The PDK used here is ASAP7 with modified .lib files: the timing, capacitance and power values were changed, while the .lef, .gds and wire RC files are unchanged. All results below are for the modified .lib, and differ from what the original PDK gives.

--- src/rtl/snn_idx_pkg.sv ---
`default_nettype none
// ============================================================================
// Module   : snn_idx_pkg
// Brief    : Shared definitions for the spike-index path: constant clog2,
//            index/count width helpers and the encoder FSM state encoding.
//            Also used by the downstream weight-fetch stage.
// Revision : 1.0 - initial release
// ============================================================================
package snn_idx_pkg;

  // Constant-foldable ceil(log2(value)); valid for value >= 1.
  function automatic int clog2(input int value);
    int r;
    r = 0;
    for (int i = 0; i < 31; i++) begin
      if ((1 << i) < value) r = i + 1;
    end
    return r;
  endfunction

  // Width of a popcount over a vector of the given width (0..width inclusive).
  function automatic int cnt_width(input int width);
    return clog2(width) + 1;
  endfunction

  localparam int c_DEF_WIDTH = 32;
  localparam int c_DEF_SEG_W = 16;
  localparam int c_DEF_IDX_W = clog2(c_DEF_WIDTH);
  localparam int c_DEF_CNT_W = cnt_width(c_DEF_WIDTH);

  // Encoder FSM: IDLE waits for a vector, EMIT streams its indices.
  typedef enum logic [0:0] {
    ST_IDLE = 1'b0,
    ST_EMIT = 1'b1
  } enc_state_e;

endpackage : snn_idx_pkg
`default_nettype wire

--- src/rtl/sparse_prio_enc.sv ---
`default_nettype none
// ============================================================================
// Module   : sparse_prio_enc
// Brief    : Lowest-set-bit finder over WIDTH bits. The vector is split into
//            SEG_W-bit segments, each with its own small priority encoder;
//            a second encoder picks the lowest non-empty segment. Returns the
//            bit index, a found flag and a one-hot mask of that bit.
// Revision : 1.0 - initial release
// ============================================================================
module sparse_prio_enc
  import snn_idx_pkg::*;
#(
  parameter int WIDTH = 32,
  parameter int SEG_W = 16,
  parameter int IDX_W = clog2(WIDTH)
) (
  input  logic [WIDTH-1:0] vec_i,
  output logic [IDX_W-1:0] idx_o,
  output logic             found_o,
  output logic [WIDTH-1:0] clr_mask_o
);

  localparam int c_NSEG      = WIDTH / SEG_W;
  localparam int c_SEG_IDX_W = clog2(SEG_W);
  localparam int c_SEL_W     = (c_NSEG > 1) ? clog2(c_NSEG) : 1;

  logic                   w_seg_found [c_NSEG];
  logic [c_SEG_IDX_W-1:0] w_seg_idx   [c_NSEG];
  logic [c_SEL_W-1:0]     w_sel;
  logic [c_SEG_IDX_W-1:0] w_low;
  logic                   w_any;

  for (genvar s = 0; s < c_NSEG; s++) begin : g_seg
    logic [SEG_W-1:0]       w_bits;
    logic                   w_found;
    logic [c_SEG_IDX_W-1:0] w_idx;

    assign w_bits = vec_i[s*SEG_W +: SEG_W];

    // Segment-local priority encoder: scan downwards so the lowest hit wins.
    always_comb begin
      w_found = 1'b0;
      w_idx   = '0;
      for (int b = SEG_W - 1; b >= 0; b--) begin
        if (w_bits[b]) begin
          w_found = 1'b1;
          w_idx   = c_SEG_IDX_W'(b);
        end
      end
    end

    assign w_seg_found[s] = w_found;
    assign w_seg_idx[s]   = w_idx;
  end

  // Segment-select encoder: lowest segment holding a set bit.
  always_comb begin
    w_any = 1'b0;
    w_sel = '0;
    w_low = '0;
    for (int s = c_NSEG - 1; s >= 0; s--) begin
      if (w_seg_found[s]) begin
        w_any = 1'b1;
        w_sel = c_SEL_W'(s);
        w_low = w_seg_idx[s];
      end
    end
  end

  if (c_NSEG == 1) begin : g_one_seg
    assign idx_o = w_low;
  end else begin : g_multi_seg
    assign idx_o = {w_sel, w_low};
  end

  assign found_o = w_any;

  // One-hot mask of the located bit, used by the caller to retire it.
  always_comb begin
    clr_mask_o        = '0;
    clr_mask_o[idx_o] = w_any;
  end

endmodule : sparse_prio_enc
`default_nettype wire

--- src/rtl/sparse_idx_enc.sv ---
`default_nettype none
// ============================================================================
// Module   : sparse_idx_enc
// Brief    : Sparse spike-vector to index-stream encoder. Accepts one WIDTH-bit
//            vector per handshake and emits the index of every set bit, lowest
//            first, one per beat, with opt_last/opt_empty frame markers and
//            back-to-back vector acceptance on the final beat.
// Config   : SPARSE_IDX_CNT_EN - when defined, adds the opt_cnt port carrying
//            the popcount of the current vector on every beat of its frame.
// Revision : 1.0 - initial release
// ============================================================================
module sparse_idx_enc
  import snn_idx_pkg::*;
#(
  parameter int WIDTH = 32,
  parameter int IDX_W = clog2(WIDTH),  // derived, do not override
  parameter int SEG_W = 16
) (
  input  logic             clk,
  input  logic             rst,
  input  logic             ipt_valid,
  output logic             ipt_ready,
  input  logic [WIDTH-1:0] sparse_bits,
  output logic             opt_valid,
  input  logic             opt_ready,
  output logic [IDX_W-1:0] enc,
  output logic             opt_last,
  output logic             opt_empty
`ifdef SPARSE_IDX_CNT_EN
  ,
  output logic [IDX_W:0]   opt_cnt
`endif
);

  enc_state_e       state_q, state_d;
  logic [WIDTH-1:0] rem_q, rem_d;      // bits still to emit after the current beat
  logic [IDX_W-1:0] enc_q, enc_d;
  logic             last_q, last_d;
  logic             empty_q, empty_d;

  logic             w_accept;
  logic             w_advance;
  logic             w_retire;
  logic [WIDTH-1:0] w_src;
  logic [WIDTH-1:0] w_rest;
  logic [WIDTH-1:0] w_mask;
  logic [IDX_W-1:0] w_idx;
  logic             w_found;

  // A new vector is taken when idle, or when the final beat of the current
  // frame leaves this cycle; only registered state and opt_ready matter.
  assign ipt_ready = (state_q == ST_IDLE) ||
                     ((state_q == ST_EMIT) && last_q && opt_ready);
  assign w_accept  = ipt_valid && ipt_ready;
  assign w_advance = (state_q == ST_EMIT) && opt_ready && !last_q;
  assign w_retire  = (state_q == ST_EMIT) && opt_ready && last_q && !w_accept;

  // The encoder looks at the incoming vector on accept, else at the residue,
  // so the first index is registered in the same cycle as the handshake.
  assign w_src  = w_accept ? sparse_bits : rem_q;
  assign w_rest = w_src & ~w_mask;

  sparse_prio_enc #(
    .WIDTH (WIDTH),
    .SEG_W (SEG_W),
    .IDX_W (IDX_W)
  ) u_prio (
    .vec_i      (w_src),
    .idx_o      (w_idx),
    .found_o    (w_found),
    .clr_mask_o (w_mask)
  );

  // Next-state and next-beat logic; everything holds unless a beat moves.
  always_comb begin
    state_d = state_q;
    rem_d   = rem_q;
    enc_d   = enc_q;
    last_d  = last_q;
    empty_d = empty_q;
    if (w_accept || w_advance) begin
      state_d = ST_EMIT;
      rem_d   = w_rest;
      enc_d   = w_found ? w_idx : '0;
      last_d  = (w_rest == '0);
      empty_d = !w_found;
    end else if (w_retire) begin
      state_d = ST_IDLE;
      rem_d   = '0;
      enc_d   = '0;
      last_d  = 1'b0;
      empty_d = 1'b0;
    end
  end

  // State, residue and output beat registers.
  always_ff @(posedge clk) begin
    if (rst) begin
      state_q <= ST_IDLE;
      rem_q   <= '0;
      enc_q   <= '0;
      last_q  <= 1'b0;
      empty_q <= 1'b0;
    end else begin
      state_q <= state_d;
      rem_q   <= rem_d;
      enc_q   <= enc_d;
      last_q  <= last_d;
      empty_q <= empty_d;
    end
  end

  assign opt_valid = (state_q == ST_EMIT);
  assign enc       = enc_q;
  assign opt_last  = last_q;
  assign opt_empty = empty_q;

`ifdef SPARSE_IDX_CNT_EN
  logic [IDX_W:0] cnt_q, cnt_d;
  logic [IDX_W:0] w_pop;

  // Popcount of the incoming vector; only consumed on accept.
  always_comb begin
    w_pop = '0;
    for (int i = 0; i < WIDTH; i++) begin
      w_pop = w_pop + (IDX_W+1)'(sparse_bits[i]);
    end
  end

  // Count is captured at accept and held for the whole frame.
  always_comb begin
    cnt_d = cnt_q;
    if (w_accept) begin
      cnt_d = w_pop;
    end else if (w_retire) begin
      cnt_d = '0;
    end
  end

  // Frame popcount register.
  always_ff @(posedge clk) begin
    if (rst) begin
      cnt_q <= '0;
    end else begin
      cnt_q <= cnt_d;
    end
  end

  assign opt_cnt = cnt_q;
`endif

endmodule : sparse_idx_enc
`default_nettype wire

--- config.mk ---
export PLATFORM = asap7
export DESIGN_NAME = sparse_idx_enc
export DESIGN_NICKNAME = d
export VERILOG_FILES = /design/src/rtl/snn_idx_pkg.sv /design/src/rtl/sparse_prio_enc.sv /design/src/rtl/sparse_idx_enc.sv
export SDC_FILE = /design/constraint.sdc
export NUM_CORES = 1
export LEC_CHECK = 0
export CAP_MARGIN = 20
export CORE_UTILIZATION = 44
export CORNER = TC
export CTS_CLUSTER_DIAMETER = 15
export CTS_CLUSTER_SIZE = 16
export DETAILED_ROUTE_END_ITERATION = 10
export DONT_BUFFER_PORTS = 1
export PLACE_DENSITY = 0.59
export SYNTH_ARGS = -nofsm -noshare
export SYNTH_HDL_FRONTEND = slang
export SYNTH_HIERARCHICAL = 1
export SYNTH_MINIMUM_KEEP_SIZE = 0
export SYNTH_SLANG_ARGS = --single-unit
export TC_NLDM_LIB_FILES = /design/modified/asap7sc7p5t_AO_RVT_TT_nldm_211120.lib /design/modified/asap7sc7p5t_INVBUF_RVT_TT_nldm_220122.lib /design/modified/asap7sc7p5t_OA_RVT_TT_nldm_211120.lib /design/modified/asap7sc7p5t_SIMPLE_RVT_TT_nldm_211120.lib /design/modified/asap7sc7p5t_SEQ_RVT_TT_nldm_220123.lib
--- constraint.sdc ---
# times in ps, capacitances in fF
create_clock -name clk -period 940 [get_ports clk]
set_input_delay 188 -clock clk [delete_from_list [all_inputs] [get_ports clk]]
set_output_delay 188 -clock clk [all_outputs]
set_load 2 [all_outputs]
--- asap7_excerpts/config.mk ---
# From asap7/config.mk (excerpt)
# A value set with ?= is a default, which the design's own settings replace.
export DONT_USE_CELLS          = *x1p*_ASAP7* *xp*_ASAP7*
export DONT_USE_CELLS          += SDF* ICG*
export IO_PLACER_H             ?= M4
export IO_PLACER_V             ?= M5
export MIN_ROUTING_LAYER       ?= M2
export MIN_CLK_ROUTING_LAYER   ?= M4
export MAX_ROUTING_LAYER       ?= M7
--- asap7_excerpts/tech.lef ---
# From asap7/lef/asap7_tech_1x_201209.lef (excerpt)
LAYER M1
  TYPE ROUTING ;
  DIRECTION VERTICAL ;
  PITCH 0.036 ;
  WIDTH 0.018 ;
END M1
LAYER M2
  TYPE ROUTING ;
  DIRECTION HORIZONTAL ;
  WIDTH 0.018 ;
  PITCH 0.045 0.036 ;
END M2
LAYER M3
  TYPE ROUTING ;
  DIRECTION VERTICAL ;
  PITCH 0.036 ;
  WIDTH 0.018 ;
END M3
LAYER M4
  TYPE ROUTING ;
  DIRECTION HORIZONTAL ;
  PITCH 0.048 ;
  WIDTH 0.024 ;
END M4
LAYER M5
  TYPE ROUTING ;
  DIRECTION VERTICAL ;
  PITCH 0.048 ;
  WIDTH 0.024 ;
END M5
LAYER M6
  TYPE ROUTING ;
  DIRECTION HORIZONTAL ;
  PITCH 0.064 ;
  WIDTH 0.032 ;
END M6
LAYER M7
  TYPE ROUTING ;
  DIRECTION VERTICAL ;
  PITCH 0.064 ;
  WIDTH 0.032 ;
  TYPE ROUTING ;
  DIRECTION VERTICAL ;
END M7
# From asap7/lef/asap7sc7p5t_28_R_1x_220121a.lef (excerpt)
SITE asap7sc7p5t
  CLASS CORE ;
  SIZE 0.054 BY 0.270 ;
END asap7sc7p5t
--- asap7_excerpts/setRC.tcl ---
# From asap7/setRC.tcl (excerpt)
# kohm/um and fF/um, for estimates until the routed wires are extracted.
set_layer_rc -layer M2 -resistance 4.62311E-02 -capacitance 1.84542E-01
set_layer_rc -layer M3 -resistance 3.63251E-02 -capacitance 1.53955E-01
set_layer_rc -layer M4 -resistance 2.03083E-02 -capacitance 1.89434E-01
set_layer_rc -layer M5 -resistance 1.93005E-02 -capacitance 1.71593E-01
set_layer_rc -layer M6 -resistance 1.18619E-02 -capacitance 1.76146E-01
set_layer_rc -layer M7 -resistance 1.25311E-02 -capacitance 1.47030E-01
set_wire_rc -signal -resistance 3.23151E-02 -capacitance 1.73323E-01
set_wire_rc -clock -resistance 5.13971E-02 -capacitance 1.44549E-01
--- asap7_excerpts/modified/cells.lib ---
/* Modified .lib (not the original ASAP7 values) */
/* An excerpt, not the whole library; the values are the modified ones that the flow read. It holds,
   for a selection of cell families, the type with the most total area after synthesis of the first
   run. It also covers part of the worst setup path after synthesis of the first run. Delay tables
   are given for some arcs of that path, cut to the rows and columns near its slews and loads. Where
   several tables fit an arc's edges, the slowest sets its delay; tables that set no delay on this
   path are left out. The other tables are samples, cut to their first index points. Units and
   nominal conditions, the same in each file, are given once. Other cells, attributes and tables are
   omitted. */
/* /design/modified/asap7sc7p5t_AO_RVT_TT_nldm_211120.lib (modified) */
library (asap7sc7p5t_AO_RVT_TT_nldm_211120) {
  delay_model : table_lookup;
  capacitive_load_unit (1,ff);
  leakage_power_unit : "1pW";
  time_unit : "1ps";
  voltage_unit : "1V";
  input_threshold_pct_fall : 50;
  input_threshold_pct_rise : 50;
  nom_voltage : 0.7;
  output_threshold_pct_fall : 50;
  output_threshold_pct_rise : 50;
  slew_lower_threshold_pct_fall : 10;
  slew_lower_threshold_pct_rise : 10;
  slew_upper_threshold_pct_fall : 90;
  slew_upper_threshold_pct_rise : 90;
  lu_table_template (delay_template_7x7_x1) {
    variable_1 : input_net_transition;
    variable_2 : total_output_net_capacitance;
  }
  cell (AO21x1_ASAP7_75t_R) {
    area : 0.08748;
    leakage_power () {
      value : 81.2931;
    }
    pin (Y) {
      direction : output;
      function : "(A1 * A2) + (B)";
    }
    pin (A1) {
      direction : input;
      capacitance : 0.633868;
    }
    pin (A2) {
      direction : input;
      capacitance : 0.649823;
    }
    pin (B) {
      direction : input;
      capacitance : 0.65064;
    }
  }
  cell (AO21x2_ASAP7_75t_R) {
    area : 0.10206;
    pin (Y) {
      direction : output;
      function : "(A1 * A2) + (B)";
      timing () {
        related_pin : "B";
        timing_sense : positive_unate;
        timing_type : combinational;
        when : "(!A1 * A2)";
        cell_fall (delay_template_7x7_x1) {
          index_1 ("5, 10, 20");
          index_2 ("2.88, 5.76");
          values ( \
            "21.6403, 25.9561", \
            "22.5843, 26.8986", \
            "24.5222, 28.8384" \
          );
        }
      }
    }
    pin (A1) {
      direction : input;
      capacitance : 0.634226;
    }
    pin (A2) {
      direction : input;
      capacitance : 0.651852;
    }
    pin (B) {
      direction : input;
      capacitance : 0.652588;
    }
  }
}
/* /design/modified/asap7sc7p5t_INVBUF_RVT_TT_nldm_220122.lib (modified) */
library (asap7sc7p5t_INVBUF_RVT_TT_nldm_211120) {
  lu_table_template (delay_template_7x7_x1) {
    variable_1 : input_net_transition;
    variable_2 : total_output_net_capacitance;
  }
  cell (BUFx2_ASAP7_75t_R) {
    area : 0.0729;
    leakage_power () {
      value : 65.4845;
    }
    pin (Y) {
      direction : output;
      function : "A";
    }
    pin (A) {
      direction : input;
      capacitance : 0.662506;
    }
  }
  cell (BUFx6f_ASAP7_75t_R) {
    area : 0.1458;
    pin (Y) {
      direction : output;
      function : "A";
      timing () {
        related_pin : "A";
        timing_sense : positive_unate;
        timing_type : combinational;
        cell_rise (delay_template_7x7_x1) {
          index_1 ("10, 20, 40");
          index_2 ("5.76, 11.52, 23.04");
          values ( \
            "13.7506, 16.8593, 22.6604", \
            "16.1565, 19.2524, 25.0482", \
            "19.8492, 22.9791, 28.8039" \
          );
        }
      }
    }
    pin (A) {
      direction : input;
      capacitance : 1.49156;
    }
  }
  cell (INVx1_ASAP7_75t_R) {
    area : 0.04374;
    leakage_power () {
      value : 24.0446;
    }
    pin (Y) {
      direction : output;
      function : "!A";
    }
    pin (A) {
      direction : input;
      capacitance : 0.607529;
    }
  }
  cell (INVx4_ASAP7_75t_R) {
    area : 0.08748;
    pin (Y) {
      direction : output;
      function : "!A";
      timing () {
        related_pin : "A";
        timing_sense : negative_unate;
        timing_type : combinational;
        cell_rise (delay_template_7x7_x1) {
          index_1 ("10, 20, 40");
          index_2 ("2.88, 5.76, 11.52, 23.04");
          values ( \
            "5.77632, 7.79879, 11.7635, 19.7358", \
            "7.6877, 10.3152, 14.4641, 22.4254", \
            "10.3252, 13.9425, 19.3397, 27.6607" \
          );
        }
      }
    }
    pin (A) {
      direction : input;
      capacitance : 2.28972;
    }
  }
}
/* /design/modified/asap7sc7p5t_OA_RVT_TT_nldm_211120.lib (modified) */
library (asap7sc7p5t_OA_RVT_TT_nldm_211120) {
  lu_table_template (delay_template_7x7_x1) {
    variable_1 : input_net_transition;
    variable_2 : total_output_net_capacitance;
  }
  cell (OAI22x1_ASAP7_75t_R) {
    area : 0.1458;
    leakage_power () {
      value : 156.59;
    }
    pin (Y) {
      direction : output;
      function : "(!A1 * !A2) + (!B1 * !B2)";
      timing () {
        related_pin : "A1";
        timing_sense : negative_unate;
        timing_type : combinational;
        cell_rise (delay_template_7x7_x1) {
          index_1 ("5, 10");
          index_2 ("0.72, 1.44");
          values ( \
            "7.22687, 9.29572", \
            "8.09872, 10.1737" \
          );
        }
      }
    }
    pin (A1) {
      direction : input;
      capacitance : 1.41276;
    }
    pin (A2) {
      direction : input;
      capacitance : 1.59482;
    }
    pin (B1) {
      direction : input;
      capacitance : 1.29195;
    }
    pin (B2) {
      direction : input;
      capacitance : 1.48076;
    }
  }
}
/* /design/modified/asap7sc7p5t_SIMPLE_RVT_TT_nldm_211120.lib (modified) */
library (asap7sc7p5t_SIMPLE_RVT_TT_nldm_211120) {
  lu_table_template (delay_template_7x7_x1) {
    variable_1 : input_net_transition;
    variable_2 : total_output_net_capacitance;
  }
  power_lut_template (power_template_7x7_x1) {
    variable_1 : input_transition_time;
    variable_2 : total_output_net_capacitance;
  }
  cell (AND2x2_ASAP7_75t_R) {
    area : 0.08748;
    leakage_power () {
      value : 131.812;
    }
    pin (Y) {
      direction : output;
      function : "(A * B)";
      internal_power () {
        related_pin : "B";
        rise_power (power_template_7x7_x1) {
          index_1 ("5, 10");
          index_2 ("1.44, 2.88, 5.76");
          values ( \
            "0.157587, 0.164722, 0.172027", \
            "0.154544, 0.1616, 0.169072" \
          );
        }
      }
    }
    pin (A) {
      direction : input;
      capacitance : 0.497826;
    }
    pin (B) {
      direction : input;
      capacitance : 0.542112;
    }
  }
  cell (AND2x4_ASAP7_75t_R) {
    area : 0.1458;
    pin (Y) {
      direction : output;
      function : "(A * B)";
      timing () {
        related_pin : "B";
        timing_sense : positive_unate;
        timing_type : combinational;
        cell_rise (delay_template_7x7_x1) {
          index_1 ("10, 20");
          index_2 ("2.88, 5.76, 11.52");
          values ( \
            "22.3986, 26.3726, 33.345", \
            "25.9486, 29.9125, 36.8837" \
          );
        }
      }
    }
    pin (A) {
      direction : input;
      capacitance : 1.0535;
    }
    pin (B) {
      direction : input;
      capacitance : 1.01601;
    }
  }
  cell (NAND2x1_ASAP7_75t_R) {
    area : 0.08748;
    leakage_power () {
      value : 40.1436;
    }
    pin (Y) {
      direction : output;
      function : "(!A) + (!B)";
      timing () {
        related_pin : "A";
        timing_sense : negative_unate;
        timing_type : combinational;
        cell_rise (delay_template_7x7_x1) {
          index_1 ("5, 10");
          index_2 ("0.72, 1.44, 2.88");
          values ( \
            "9.23562, 11.8738, 17.0193", \
            "10.7623, 13.4871, 18.6154" \
          );
        }
      }
    }
    pin (A) {
      direction : input;
      capacitance : 0.950576;
    }
    pin (B) {
      direction : input;
      capacitance : 0.950718;
    }
  }
  cell (NOR2x1_ASAP7_75t_R) {
    area : 0.08748;
    leakage_power () {
      value : 64.009;
    }
    pin (Y) {
      direction : output;
      function : "(!A * !B)";
      timing () {
        related_pin : "B";
        timing_sense : negative_unate;
        timing_type : combinational;
        cell_rise (delay_template_7x7_x1) {
          index_1 ("10, 20");
          index_2 ("0.72, 1.44");
          values ( \
            "5.82807, 7.63764", \
            "7.36674, 9.49512" \
          );
        }
      }
      internal_power () {
        related_pin : "B";
        rise_power (power_template_7x7_x1) {
          index_1 ("5, 10");
          index_2 ("0.72, 1.44");
          values ( \
            "0.177903, 0.18139", \
            "0.172263, 0.177628" \
          );
        }
      }
    }
    pin (A) {
      direction : input;
      capacitance : 1.21165;
    }
    pin (B) {
      direction : input;
      capacitance : 1.23079;
    }
  }
  cell (OR3x1_ASAP7_75t_R) {
    area : 0.08748;
    leakage_power () {
      value : 62.2355;
    }
    pin (Y) {
      direction : output;
      function : "(A) + (B) + (C)";
    }
    pin (A) {
      direction : input;
      capacitance : 0.597424;
    }
    pin (B) {
      direction : input;
      capacitance : 0.558593;
    }
    pin (C) {
      direction : input;
      capacitance : 0.558881;
    }
  }
  cell (OR4x1_ASAP7_75t_R) {
    area : 0.10206;
    pin (Y) {
      direction : output;
      function : "(A) + (B) + (C) + (D)";
      timing () {
        related_pin : "C";
        timing_sense : positive_unate;
        timing_type : combinational;
        cell_fall (delay_template_7x7_x1) {
          index_1 ("5, 10, 20");
          index_2 ("2.88, 5.76");
          values ( \
            "30.791, 38.0735", \
            "31.4817, 38.7646", \
            "32.8142, 40.104" \
          );
        }
      }
    }
    pin (A) {
      direction : input;
      capacitance : 0.602137;
    }
    pin (B) {
      direction : input;
      capacitance : 0.557374;
    }
    pin (C) {
      direction : input;
      capacitance : 0.553255;
    }
    pin (D) {
      direction : input;
      capacitance : 0.572904;
    }
  }
}
/* /design/modified/asap7sc7p5t_SEQ_RVT_TT_nldm_220123.lib (modified) */
library (asap7sc7p5t_SEQ_RVT_TT_nldm_220123) {
  lu_table_template (delay_template_7x7) {
    variable_1 : input_net_transition;
    variable_2 : total_output_net_capacitance;
  }
  power_lut_template (passive_power_template_7x1) {
    variable_1 : input_transition_time;
  }
  cell (DFFHQNx1_ASAP7_75t_R) {
    area : 0.2916;
    leakage_power () {
      value : 119.463;
    }
    pin (QN) {
      direction : output;
      function : "IQN";
      timing () {
        related_pin : "CLK";
        timing_sense : non_unate;
        timing_type : rising_edge;
        cell_rise (delay_template_7x7) {
          index_1 ("5, 10");
          index_2 ("0.72, 1.44, 2.88");
          values ( \
            "39.3839, 43.4771, 50.1437", \
            "40.8335, 44.9313, 51.5994" \
          );
        }
      }
    }
    pin (CLK) {
      direction : input;
      capacitance : 0.636146;
      internal_power () {
        when : "(!D * !QN)";
        fall_power (passive_power_template_7x1) {
          index_1 ("5, 10, 20");
          values ( \
            "0.499238, 0.496252, 0.49112" \
          );
        }
      }
    }
    pin (D) {
      direction : input;
      capacitance : 0.748821;
    }
    ff (IQN,IQNN) {
      clocked_on : "CLK";
      next_state : "!D";
    }
  }
}
The following results are with the modified .lib, not the original.
---- Word-level counts from Yosys, hierarchy flattened ----
Cells that the tools add are included.
word-level totals
  register bits ........................... 40
  word-level logic and storage cells ...... 107
operators by class
  $lt $le $gt $ge ......................... 2
  mux-type cells .......................... 81
  bitwise operators ....................... 4
  reduce and logical (&&, ||, !) cells .... 15
operators with widths
  kind                  number
  $mux W4               34
  $mux W32              3
  $and A32 B32 Y32      2
  $mux W1               40
  $logic_not A32 Y1     1
  $not A32 Y32          1
  $mux W5               3
  $logic_and A1 B1 Y1   8
  $lt A5 B6 Y1 const B  1
  $demux W1 S5          1
  $ge A5 B1 Y1 const B  1
  $logic_not A1 Y1      3
  $logic_or A1 B1 Y1    2
  $reduce_bool A2 Y1    1
  $not A1 Y1            1

---- Depth between registers and ports, before layout ----
Gate-level depths: netlist of the first run.
  depth in word-level cells ............... 32
  mapped depth ............................ 21
  gate-level depth less buffers ........... 19

---- Modules after synthesis ----
Netlist of the first run, hierarchy kept.
by module, submodules not included
  module           times used  cells an instance  area an instance (µm²)
  sparse_idx_enc   1           335                38.127
  sparse_prio_enc  1           136                12.131

---- Least setup slack after synthesis of the first run ----
No wires, ideal clock.
  kind .................................... input port to flip-flop
  from .................................... input port opt_ready
  to ...................................... register last_q (netlist: opt_last)
  setup time .............................. 12.1 ps
  data arrival time ....................... 651.0 ps
  data required time ...................... 927.9 ps
  setup slack ............................. 276.9 ps
  stages .................................. 20
  cell sequence ........................... AOI21x1 > INVx4 > AND2x4 > BUFx6f > BUFx6f > BUFx2 > NOR2x1 > AO21x1 > OR4x1 > OR4x1 > AO21x2 > NOR2x1 > AOI22x1 > INVx4 > AND3x2 > AO21x1 > AND4x1 > AND5x1 > AND5x1 > AO21x2
between the ends
  elaborated cells between the ends (all ways) .. 90
  those cells by class .................... 2 x order compare; 73 x mux; 3 x bitwise; 12 x reduce/logical
RTL lines
  element                                          line                   text
  start, declared                                  sparse_idx_enc.sv:25   input logic opt_ready,
  $logic_and A1 B1 Y1 *                            sparse_idx_enc.sv:53   ((state_q == ST_EMIT) && last_q && opt_ready);
  $logic_or A1 B1 Y1 *                             sparse_idx_enc.sv:52   assign ipt_ready = (state_q == ST_IDLE) ||
  $logic_and A1 B1 Y1 *                            sparse_idx_enc.sv:54   assign w_accept = ipt_valid && ipt_ready;
  $mux W32 *                                       sparse_idx_enc.sv:60   assign w_src = w_accept ? sparse_bits : rem_q;
  via w_src[1]                                     sparse_idx_enc.sv:44   logic [WIDTH-1:0] w_src;
  $mux W4 or $mux W1 (tied branches) (2 in a row)  sparse_prio_enc.sv:45  if (w_bits[b]) begin
  $mux W4 *                                        sparse_prio_enc.sv:62  if (w_seg_found[s]) begin
  via w_idx[0]                                     sparse_idx_enc.sv:47   logic [IDX_W-1:0] w_idx;
  (+2 left out)                                    n/a
  $mux W1 (not written as such)                    sparse_prio_enc.sv:81  clr_mask_o[idx_o] = w_any;
  $demux W1 S5 *                                   sparse_prio_enc.sv:81
  $and A32 B32 Y32 (no source line) *              n/a
  via w_mask[9]                                    sparse_idx_enc.sv:46   logic [WIDTH-1:0] w_mask;
  $not A32 Y32 *                                   sparse_idx_enc.sv:61   assign w_rest = w_src & ~w_mask;
  $and A32 B32 Y32 *                               sparse_idx_enc.sv:61
  $logic_not A32 Y1 *                              sparse_idx_enc.sv:85   last_d = (w_rest == '0);
  $mux W1 *                                        sparse_idx_enc.sv:81   if (w_accept || w_advance) begin
  end signal, assigned                             sparse_idx_enc.sv:108  last_q <= last_d;
  end, declared                                    sparse_idx_enc.sv:38   logic last_q, last_d;
The timed path passes the listed nets; every way through them passes the cells marked *.
A chain may end at the register's enable or synchronous reset.

---- Worst setup path in the final report of the first run ----
  from .................................... input port opt_ready
  to ...................................... register last_q (netlist: opt_last)
between the ends
  elaborated cells between the ends (all ways) .. 90
  those cells by class .................... 2 x order compare; 73 x mux; 3 x bitwise; 12 x reduce/logical
RTL lines
  element                                          line                   text
  $logic_and A1 B1 Y1 *                            sparse_idx_enc.sv:53
  $logic_or A1 B1 Y1 *                             sparse_idx_enc.sv:52
  via ipt_ready                                    sparse_idx_enc.sv:22   output logic ipt_ready,
  $logic_and A1 B1 Y1 *                            sparse_idx_enc.sv:54
  $mux W32 *                                       sparse_idx_enc.sv:60
  via w_src[1]                                     sparse_idx_enc.sv:44
  $mux W4 or $mux W1 (tied branches) (2 in a row)  sparse_prio_enc.sv:45
  $mux W4 *                                        sparse_prio_enc.sv:62
  via w_idx[0]                                     sparse_idx_enc.sv:47
  (+2 left out)                                    n/a
  $mux W1 (not written as such)                    sparse_prio_enc.sv:81
  $demux W1 S5 *                                   sparse_prio_enc.sv:81
  $and A32 B32 Y32 (no source line) *              n/a
  via w_mask[9]                                    sparse_idx_enc.sv:46
  $not A32 Y32 *                                   sparse_idx_enc.sv:61
  $and A32 B32 Y32 *                               sparse_idx_enc.sv:61
  $logic_not A32 Y1 *                              sparse_idx_enc.sv:85
  $mux W1 *                                        sparse_idx_enc.sv:81
Marks and branches as above.

---- Cells and area after synthesis of the first run, for the excerpt's cell types ----
cells by type
  cell type                      number  total area (µm²)
  DFFHQNx1                       40      11.664
  NOR2x1                         52      4.549
  AND2x2                         41      3.587
  OAI22x1                        22      3.208
  INVx1                          67      2.931
  AO21x1                         33      2.887
  OR3x1                          30      2.624
  BUFx2                          17      1.239
  OR4x1                          11      1.123
  NAND2x1                        11      0.962
  BUFx6f                         4       0.583
  AO21x2                         4       0.408
  INVx4                          4       0.350
  AND2x4                         1       0.146
  types not in the excerpt (17)  134     13.997
  all cells                      471     50.257

---- Worst setup path after synthesis of the first run, arc by arc ----
No wires, ideal clock.
start of the path
  kind .................................... input port to flip-flop
  arrival at the input port ............... 188.0 ps
arc by arc
  cell type  arc      edge in and out  input slew (ps)  load capacitance (fF)  arc delay (ps)  arrival at the output (ps)
  AOI21x1    A2 -> Y  rise -> fall     0.0              5.30                   14.8            202.8
  INVx4      A -> Y   fall -> rise     28.3             7.83                   13.5            216.3
  AND2x4     B -> Y   rise -> rise     16.4             4.22                   26.5            242.8
  BUFx6f     A -> Y   rise -> rise     16.2             12.57                  18.9            261.6
  BUFx6f     A -> Y   rise -> rise     16.6             9.42                   17.3            279.0
  BUFx2      A -> Y   rise -> rise     13.2             9.40                   26.8            305.7
  NOR2x1     B -> Y   rise -> fall     32.6             0.65                   8.1             313.9
  AO21x1     B -> Y   fall -> fall     9.4              3.29                   23.7            337.6
  OR4x1      C -> Y   fall -> fall     19.8             4.12                   35.9            373.5
  OR4x1      A -> Y   fall -> fall     24.2             3.08                   31.3            404.8
  AO21x2     B -> Y   fall -> fall     19.8             4.03                   26.2            431.0
  NOR2x1     B -> Y   fall -> rise     14.9             1.26                   8.1             439.1
  AOI22x1    B2 -> Y  rise -> fall     10.2             4.18                   15.8            454.9
  INVx4      A -> Y   fall -> rise     26.5             5.71                   11.4            466.3
  AND3x2     B -> Y   rise -> rise     13.2             0.64                   30.5            496.8
  AO21x1     B -> Y   rise -> rise     12.3             2.05                   16.3            513.1
  AND4x1     C -> Y   rise -> rise     16.6             0.52                   33.5            546.6
  AND5x1     E -> Y   rise -> rise     14.4             0.48                   45.2            591.9
  AND5x1     B -> Y   rise -> rise     16.4             0.63                   43.1            634.9
  AO21x2     A1 -> Y  rise -> rise     17.8             0.75                   16.1            651.0
at the end point
  data arrival time ....................... 651.0 ps
  data required time ...................... 927.9 ps
  setup slack ............................. 276.9 ps

The following results are with the modified .lib, not the original.
==> run summary, run 1 <==
Worst R2R Setup Slack - 339 ps
clock sinks - 40
CTS Buf Count - 5
die height - 12.7 µm
Netlist cell types - 31
synthesis-stage register bit count - 40
worst hold slack - 51.8 ps
clock tree buffer depth - 2
H-tree depth - 2
largest net degree at the start of global routing - 42
IO Port Bufs - 0
DR WL M3 - 532 µm
status - complete, no violations
reg2reg end - opt_last$_SDFFE_PP0P_
Slew Viols, Final - 0
postcts setup bufs - 0
most common cell after layout, fill and taps aside - INVx1
Post-DP Area - 50.4 µm²
total number of vias - 3,898
max-cap violation count - 0
worst relative slew slack - 0.287
global-route usage over all layers - 0.0872
Clock Skews - 4.55 ps
worst-margin pin slew - 228 ps
worst IR drop on VDD - 0.000784 V
first-pass GRT wire length - 1800 µm
top cell type's share of synthesized area - 0.232
ANT nets after route - 0
DR WL/cell - 2.18 µm
Post-Syn Area - 50.3 µm²
gpl congestion - 0.642
Post-synth top flop - DFFHQNx1
most frequent cells in the layout - INVx1 (67), NOR2x1 (52), AND2x2 (41)
TritonCTS clock tree - done
leakage - 30.7 nW
Core Rows - 39
Hold Path End - rem_q[30]$_SDFFE_PP0P_
NumNets Final - 490
starting density of the core - 0.449
final WL - 1160 µm
RSZ-0062 raised after global routing - no
drt first pass iters - 3
# setup viols final - 0
post-synthesis to final-layout area growth - 1.65%
fmax - 1490 MHz
First DRT Iteration DRCs - 78
Final Hold Fails - 0
R2R Path Start - opt_last$_SDFFE_PP0P_
CP Launch Type - primary input
CP arrival - 702 ps
Synth Instances - 471
post-CTS sizing - 0
share of cells above drive strength 1 - 0.260
Mapped Nets - 507
vias in the first global route - 3,563
Die ar. - 161 µm²
critical path fanouts, max - 33
crit path kind - in -> reg
Top-Level Pins - 45
Syn. warnings - 33
Critical Path Sink Type - flip-flop
Avg Inst Size Synth - 0.107 µm²
reg2reg path depth - 18
post-synthesis sequential area ratio - 0.232
Final Cycle Share - 0.712
Worst setup startpoint - opt_ready
vias per cell - 7.33
Hold Crit Start - rem_q[30]$_SDFFE_PP0P_
core area - 112 µm²
n_diodes - 0
hold buffer count at CTS - 0
hpwl dp - 903 µm
Worst-path clk slew - 22 ps
DRC viols - 0
Die Wd - 12.7 µm
Hold Crit Class - reg -> reg
crit path time final - 670 ps
GRT overflow - 0
largest cells by area after synthesis - DFFHQNx1 (23%), NOR2x1 (9.1%), AND2x2 (7.1%)
asr flop ratio synth - 0
Finished Cell Area - 51.1 µm²
Cell Pwr Density - 2780 nW/µm²
M2 wire length - 494 µm
CTS Root Cell - BUFx4
CP required - 972 ps
WHS Path Cells - 2
DR WL M4 - 96 µm
clock latency on the worst-skew pair - 44 ps
setup TNS - 0 ps
post-synth top area cell - DFFHQNx1
report_power, final:
| part | internal, mW | switching [mW] | total (mW) |
|---|---|---|---|
| logic | 0.0227 | 0.0400 | 0.0627 |
| clock network | 0.00937 | 0.0202 | 0.0295 |
| registers | 0.0474 | 0.00251 | 0.0499 |
| total | 0.0795 | 0.0626 | 0.142 |
synth_stat cells, drive strengths merged (4+ instances only):
master / n
AND2: 42
AND3: 48
AND4: 5
AND5: 4
AO21: 37
AOI21: 6
BUF: 25
DFFHQN: 40
INV: 71
NAND2: 12
NOR2: 52
OA21: 21
OA211: 5
OA22: 7
OAI21: 11
OAI22: 22
OR2: 16
OR3: 30
OR4: 11
final cells by class:
| cell class | instances | area [µm²] |
|---|---|---|
| Sequential cell | 40 | 11.7 |
| Clock buffer | 6 | 0.583 |
| Inverter | 71 | 3.28 |
| Clock inverter | 1 | 0.0729 |
| Multi-Input combinational cell | 335 | 33.0 |
| Fill cell | 644 | 60.9 |
| Timing Repair Buffer | 1 | 0.233 |
| Tap cell | 78 | 2.27 |
critical path, cell delays in order:
cell and delay (ps):
AOI21x1 15, INVx4 22, AND2x4 69, NOR2x1 14
AO21x1 26, OR4x1 38, OR4x1 33, AO21x2 27
NOR2x1 9, AOI22x1 30, INVx4 18, AND3x2 33
AO21x1 18, AND4x1 35, AND5x1 46, AND5x1 45
AO21x2 17
cells by family (layout without fill, tap and decap cells):
group / count (synthesis) / in the layout / share of synthesized area
AO/OA/AOI/OAI: 113 / 113 / 0.255
flip-flops: 40 / 40 / 0.232
buffers and inverters: 96 / 79 / 0.112
AND/OR/NAND/NOR: 222 / 222 / 0.401
worst max-delay path by stage:
stage	endpoint	slack [ps]	depth (start not counted)
finish	opt_last$_SDFFE_PP0P_	270	17
global route	opt_last$_SDFFE_PP0P_	257	17
CTS	opt_last$_SDFFE_PP0P_	281	17
detailed placement	opt_last$_SDFFE_PP0P_	237	17
global placement	opt_last$_SDFFE_PP0P_	246	17
floorplan	opt_last$_SDFFE_PP0P_	277	20
per-stage QoR:
stage                     total power, mW  instances   util  setup WS (ps)
after floorplan                     0.111        471      -            277
after global placement              0.113        524  0.448            246
after detailed placement            0.114        525  0.450            237
after CTS                           0.142        532  0.456            281
after global routing                0.147        532  0.456            257
final                               0.142        532  0.456            270
layer usage:
layer / part of all wire / track usage
M2: 0.43 / 0.213
M7: 0 / 0
M4: 0.083 / 0.0216
M5: 0.029 / 0.0228
M3: 0.46 / 0.168
M6: 0 / 0
flip-flops by register name (all words and copies together), names as in the netlist:
signal / cells
opt_valid: 1
enc: 5
opt_last: 1
opt_empty: 1
rem_q: 32
No activity file was read; power rests on OpenSTA's default activity.
==> run 2: changes to the inputs <==
PLACE_DENSITY = 0.61   (was 0.59)
clock period = 605 ps   (was 940 ps; I/O delays follow)
The following results are with the modified .lib, not the original.
==> run 2 against run 1 <==
Effect of this change: die area is the same; final area grew 1.2%; total power increased by 61%; highest routed layer unchanged.
==> run summary, run 2 (synthesized netlist as in run 1, its figures left out) <==
TritonCTS clock tree - done (unchanged)
CP arrival - 592 ps (was 702 ps)
ANT nets after route - 0 (unchanged)
leakage - 31.0 nW (was 30.7 nW)
# setup viols final - 0 (unchanged)
Filler cells - 640 (was 644)
Worst R2R Setup Slack - 50 ps (was 339 ps)
die height - 12.7 µm (unchanged)
CTS Root Cell - BUFx4 (unchanged)
crit path time final - 555 ps
register area - 11.7 µm² (unchanged)
status - complete, no violations (unchanged)
Power Total - 0.229 mW (was 0.142 mW)
clock latency on the worst-skew pair - 44 ps (about the same)
crit path kind - reg -> reg (was in -> reg)
worst relative slew slack - 0.505 (was 0.287)
Worst setup startpoint - opt_last$_SDFFE_PP0P_ (was opt_ready)
Core Rows - 39 (unchanged)
worst hold slack - 52.9 ps (was 51.8 ps)
worst IR drop on VDD - 0.00207 V (was 0.000784 V)
first-pass GRT wire length - 1860 µm (was 1800 µm)
CP Launch Type - flip-flop (was primary input)
clock tree buffer depth - 2 (unchanged)
Cell Pwr Density - 4420 nW/µm² (was 2780 nW/µm²)
max reg flops - 32 (unchanged)
Die Wd - 12.7 µm (unchanged)
core area - 112 µm² (unchanged)
final core occ - 0.462 (was 0.456)
share of cells above drive strength 1 - 0.271 (was 0.260)
Top reg by flops - rem_q (unchanged)
Final Cycle Share - 0.918
DRC viols - 0 (unchanged)
clock sinks - 40 (unchanged)
n_diodes - 0 (unchanged)
starting density of the core - 0.449 (unchanged)
H-tree depth - 2 (unchanged)
Critical Path Sink Type - flip-flop (unchanged)
critical path fanouts, max - 18 (was 33)
Finished Layout Cells - 539 (was 532)
Final Hold Fails - 0 (unchanged)
final WL - 1180 µm (was 1160 µm)
post-synthesis to final-layout area growth - 2.87% (was 1.65%)
R2R Path Start - opt_last$_SDFFE_PP0P_ (unchanged)
vias in the first global route - 3,594 (was 3,563)
Multi-input gate area - 33.0 µm² (unchanged)
reg2reg end - opt_last$_SDFFE_PP0P_ (unchanged)
GRT overflow - 0 (unchanged)
hold buffer count at CTS - 0 (unchanged)
setup TNS - 0 ps (unchanged)
Clock Skews - 3.22 ps (was 4.55 ps)
total number of vias - 3,947 (was 3,898)
IO Port Bufs - 0 (unchanged)
worst-margin pin slew - 158 ps (was 228 ps)
NumNets Final - 496 (was 490)
max-cap violation count - 0 (unchanged)
post-CTS sizing - 0 (unchanged)
RSZ-0062 raised after global routing - no (unchanged)
global-route usage over all layers - 0.0900 (was 0.0872)
Worst-path clk slew - 22 ps (about the same)
most frequent cells in the layout - INVx1 (67), NOR2x1 (52), AND2x2 (41) (unchanged)
postcts setup bufs - 0 (unchanged)
CTS Buf Count - 5 (unchanged)
fmax - 1800 MHz
Top-Level Pins - 45 (unchanged)
vias per cell - 7.32 (was 7.33)
DR WL/cell - 2.18 µm (about the same)
Hold Crit Class - reg -> reg (unchanged)
hpwl dp - 900 µm (was 903 µm)
Post-Place Cells - 531 (was 525)
most common cell after layout, fill and taps aside - INVx1 (unchanged)
CP required - 642 ps (was 972 ps)
gpl congestion - 0.600 (was 0.642)
CP Capture Point - opt_last$_SDFFE_PP0P_ (unchanged)
First DRT Iteration DRCs - 89 (was 78)
Slew Viols, Final - 0 (unchanged)
reg2reg path depth - 18 (unchanged)
largest net degree at the start of global routing - 40 (was 42)
drt first pass iters - 3 (unchanged)
Die ar. - 161 µm² (unchanged)
## run 2: critical path: stages, from the launching register on
cell      delay [ps]
DFFHQNx1          66
INVx4             12
AOI21x1           19
INVx4             13
BUFx3             27
AND3x1            32
AO21x1            17
INVx1             17
OR4x1             39
OR4x1             33
AO21x2            27
OA21x2            32
INVx4             15
AND3x2            32
AO21x1            17
AND4x1            35
AND5x1            46
AND5x1            43
AO21x2            16
## run 2: routing by layer
layer,wire length (µm),global-route usage,vias to the layer above
M6,0,0,0
M5,29,0.0200,0
M7,0,0,-
M1,-,-,1571
M3,547,0.170,212
M4,104,0.0319,30
M2,495,0.217,2134
## run 2: worst min-delay path by stage
| stage | from | to | slack (ps) | cells past startpoint |
|---|---|---|---|---|
| 6_report | rem_q[30]$_SDFFE_PP0P_ | rem_q[30]$_SDFFE_PP0P_ | 53 | 2 |
| 5_1_grt | rem_q[30]$_SDFFE_PP0P_ | rem_q[30]$_SDFFE_PP0P_ | 53 | 2 |
| 4_1_cts | rem_q[30]$_SDFFE_PP0P_ | rem_q[30]$_SDFFE_PP0P_ | 52 | 2 |
| 3_5_place_dp | rem_q[30]$_SDFFE_PP0P_ | rem_q[30]$_SDFFE_PP0P_ | 52 | 2 |
| 3_3_place_gp | rem_q[30]$_SDFFE_PP0P_ | rem_q[30]$_SDFFE_PP0P_ | 52 | 2 |
| 2_1_floorplan | rem_q[30]$_SDFFE_PP0P_ | rem_q[30]$_SDFFE_PP0P_ | 50 | 2 |
## run 2: final cells by class
class | count | area share
Multi-Input combinational cell | 335 | 0.638
Sequential cell | 40 | 0.226
Inverter | 71 | 0.0635
Tap cell | 78 | 0.0440
Clock buffer | 7 | 0.0144
Timing Repair Buffer | 7 | 0.0130
Clock inverter | 1 | 0.00169
## run 2: per-stage QoR
stage / setup slack, ps / instance area, µm²
global route: 36.6 / 51.7
CTS: 54.2 / 51.7
floorplan: 8.87 / 50.3
finish: 49.9 / 51.7
detailed placement: 10.1 / 50.9
global placement: 19.1 / 50.9
## run 2: report_power, final
part | switching (mW) | internal (mW)
Combinational | 0.0624 | 0.0361
Clock | 0.0342 | 0.0183
Sequential | 0.00393 | 0.0737
==> run 3: changes to the inputs <==
CELL_PAD_IN_SITES_DETAIL_PLACEMENT = 1   (was not set)
CELL_PAD_IN_SITES_GLOBAL_PLACEMENT = 1   (was not set)
CORE_ASPECT_RATIO = 1.4   (was not set)
PLACE_DENSITY = 0.76   (was 0.61)
The following results are with the modified .lib, not the original.
==> run 3 against run 2 <==
Effect of this change: sequential power about the same; setup slack better by 11 ps; non-clock buffer count stayed put; die area is 0.38% higher; combinational power is essentially flat; largest power group unchanged.
==> run summary, run 3 (synthesized netlist as in run 1, its figures left out) <==
worst-margin pin slew - 152 ps (was 158 ps)
worst relative slew slack - 0.525 (was 0.505)
CP Capture Point - opt_last$_SDFFE_PP0P_ (unchanged)
clock tree buffer depth - 2 (unchanged)
largest net degree at the start of global routing - 34 (was 40)
postcts setup bufs - 0 (unchanged)
max-cap violation count - 0 (unchanged)
CTS Root Cell - BUFx4 (unchanged)
reg2reg end - opt_last$_SDFFE_PP0P_ (unchanged)
Top-Level Pins - 45 (unchanged)
CP required - 640 ps (was 642 ps)
Top reg by flops - rem_q (unchanged)
drt first pass iters - 4 (was 3)
fmax - 1840 MHz (was 1800 MHz)
IO Port Bufs - 0 (unchanged)
R2R Path Start - opt_last$_SDFFE_PP0P_ (unchanged)
Hold Crit Class - reg -> reg (unchanged)
leakage - 31.2 nW (was 31.0 nW)
RSZ-0062 raised after global routing - no (unchanged)
Post-Place Cells - 545 (was 531)
First DRT Iteration DRCs - 68 (was 89)
clock latency on the worst-skew pair - 44 ps (about the same)
Die ar. - 162 µm² (was 161 µm²)
total number of vias - 3,902 (was 3,947)
register area - 11.7 µm² (unchanged)
DRC viols - 0 (unchanged)
Filler cells - 836 (was 640)
max reg flops - 32 (unchanged)
clock sinks - 40 (unchanged)
Slew Viols, Final - 0 (unchanged)
worst IR drop on VDD - 0.00116 V (was 0.00207 V)
most frequent cells in the layout - INVx1 (67), NOR2x1 (52), AND2x2 (41) (unchanged)
CP Launch Type - flip-flop (unchanged)
die height - 14.6 µm (was 12.7 µm)
# setup viols final - 0 (unchanged)
H-tree depth - 2 (unchanged)
Power Total - 0.229 mW (about the same)
final WL - 1250 µm (was 1180 µm)
gpl congestion - 0.611 (was 0.600)
DR WL/cell - 2.26 µm (was 2.18 µm)
ANT nets after route - 0 (unchanged)
Final Cycle Share - 0.900 (was 0.918)
Cell Pwr Density - 4370 nW/µm² (was 4420 nW/µm²)
vias in the first global route - 3,886 (was 3,594)
Worst setup startpoint - opt_last$_SDFFE_PP0P_ (unchanged)
NumNets Final - 496 (unchanged)
Worst R2R Setup Slack - 60 ps (was 50 ps)
Critical Path Sink Type - flip-flop (unchanged)
post-synthesis to final-layout area growth - 4.03% (was 2.87%)
CTS Buf Count - 5 (unchanged)
critical path fanouts, max - 33 (was 18)
Finished Cell Area - 52.3 µm² (was 51.7 µm²)
crit path kind - reg -> reg (unchanged)
final core occ - 0.470 (was 0.462)
Die Wd - 11.0 µm (was 12.7 µm)
Core Rows - 46 (was 39)
crit path time final - 545 ps (was 555 ps)
Post-DP Area - 51.5 µm² (was 50.9 µm²)
most common cell after layout, fill and taps aside - INVx1 (unchanged)
Clock Skews - 4.12 ps (was 3.22 ps)
status - complete, no violations (unchanged)
TritonCTS clock tree - done (unchanged)
setup TNS - 0 ps (unchanged)
vias per cell - 7.06 (was 7.32)
global-route usage over all layers - 0.0954 (was 0.0900)
hpwl dp - 972 µm (was 900 µm)
Worst-path clk slew - 22 ps (about the same)
starting density of the core - 0.451 (was 0.449)
Final Hold Fails - 0 (unchanged)
hold buffer count at CTS - 0 (unchanged)
Multi-input gate area - 33.0 µm² (unchanged)
n_diodes - 0 (unchanged)
share of cells above drive strength 1 - 0.271 (unchanged)
Finished Layout Cells - 553 (was 539)
GRT overflow - 0 (unchanged)
post-CTS sizing - 0 (unchanged)
reg2reg path depth - 19 (was 18)
first-pass GRT wire length - 1950 µm (was 1860 µm)
CP arrival - 580 ps (was 592 ps)
core area - 111 µm² (was 112 µm²)
run 3: worst min path at each step:
stage,slack [ps],cells after the start,end,from
2_1_floorplan,50,2,rem_q[30]$_SDFFE_PP0P_,rem_q[30]$_SDFFE_PP0P_
3_3_place_gp,51,2,rem_q[30]$_SDFFE_PP0P_,rem_q[30]$_SDFFE_PP0P_
3_5_place_dp,51,2,rem_q[30]$_SDFFE_PP0P_,rem_q[30]$_SDFFE_PP0P_
4_1_cts,51,2,rem_q[30]$_SDFFE_PP0P_,rem_q[30]$_SDFFE_PP0P_
5_1_grt,53,2,rem_q[30]$_SDFFE_PP0P_,rem_q[30]$_SDFFE_PP0P_
6_report,51,2,rem_q[30]$_SDFFE_PP0P_,rem_q[30]$_SDFFE_PP0P_
run 3: final cells by class:
| type | count | share of cell area |
|---|---|---|
| multi-input cells | 335 | 0.631 |
| flip-flops and latches | 40 | 0.223 |
| inverters | 71 | 0.0627 |
| well taps | 92 | 0.0513 |
| repair buffers | 7 | 0.0173 |
| clock buffers | 8 | 0.0148 |
run 3: where the power goes:
group / switching [mW] / leakage, nW / internal (mW) / total [mW]
combinational: 0.0635 / 26.2 / 0.0371 / 0.101
clock: 0.0326 / 0.417 / 0.0178 / 0.0504
sequential: 0.00396 / 4.61 / 0.0736 / 0.0776
run 3: per-layer routing:
layer	global-route usage	vias up	routed length [µm]
M1	-	1571	-
M2	0.202	2109	482
M3	0.209	190	640
M4	0.0216	32	84
M5	0.0264	0	42
M6	0	0	0
M7	0	-	0
run 3: worst max-delay path: stages, from the launching register on:
cell,delay (ps)
DFFHQNx1,66
INVx4,12
AOI21x1,19
INVx4,17
AND2x4,26
BUFx6f,26
NOR2x1,10
AO21x1,25
OR4x1,38
OR4x1,33
AO21x2,28
NOR2x1,9
AOI22x1,14
INVx4,11
AND3x2,33
AO21x1,18
AND4x1,34
AND5x1,46
AND5x1,44
AO21x2,16
run 3: through the flow:
step                      hold slack [ps]  setup WS [ps]
after detailed placement             51.2           18.7
after floorplan                      50.1           8.87
after CTS                            51.1           63.3
final                                51.1           60.4
after global routing                 53.0           44.2
after global placement               50.7           27.6
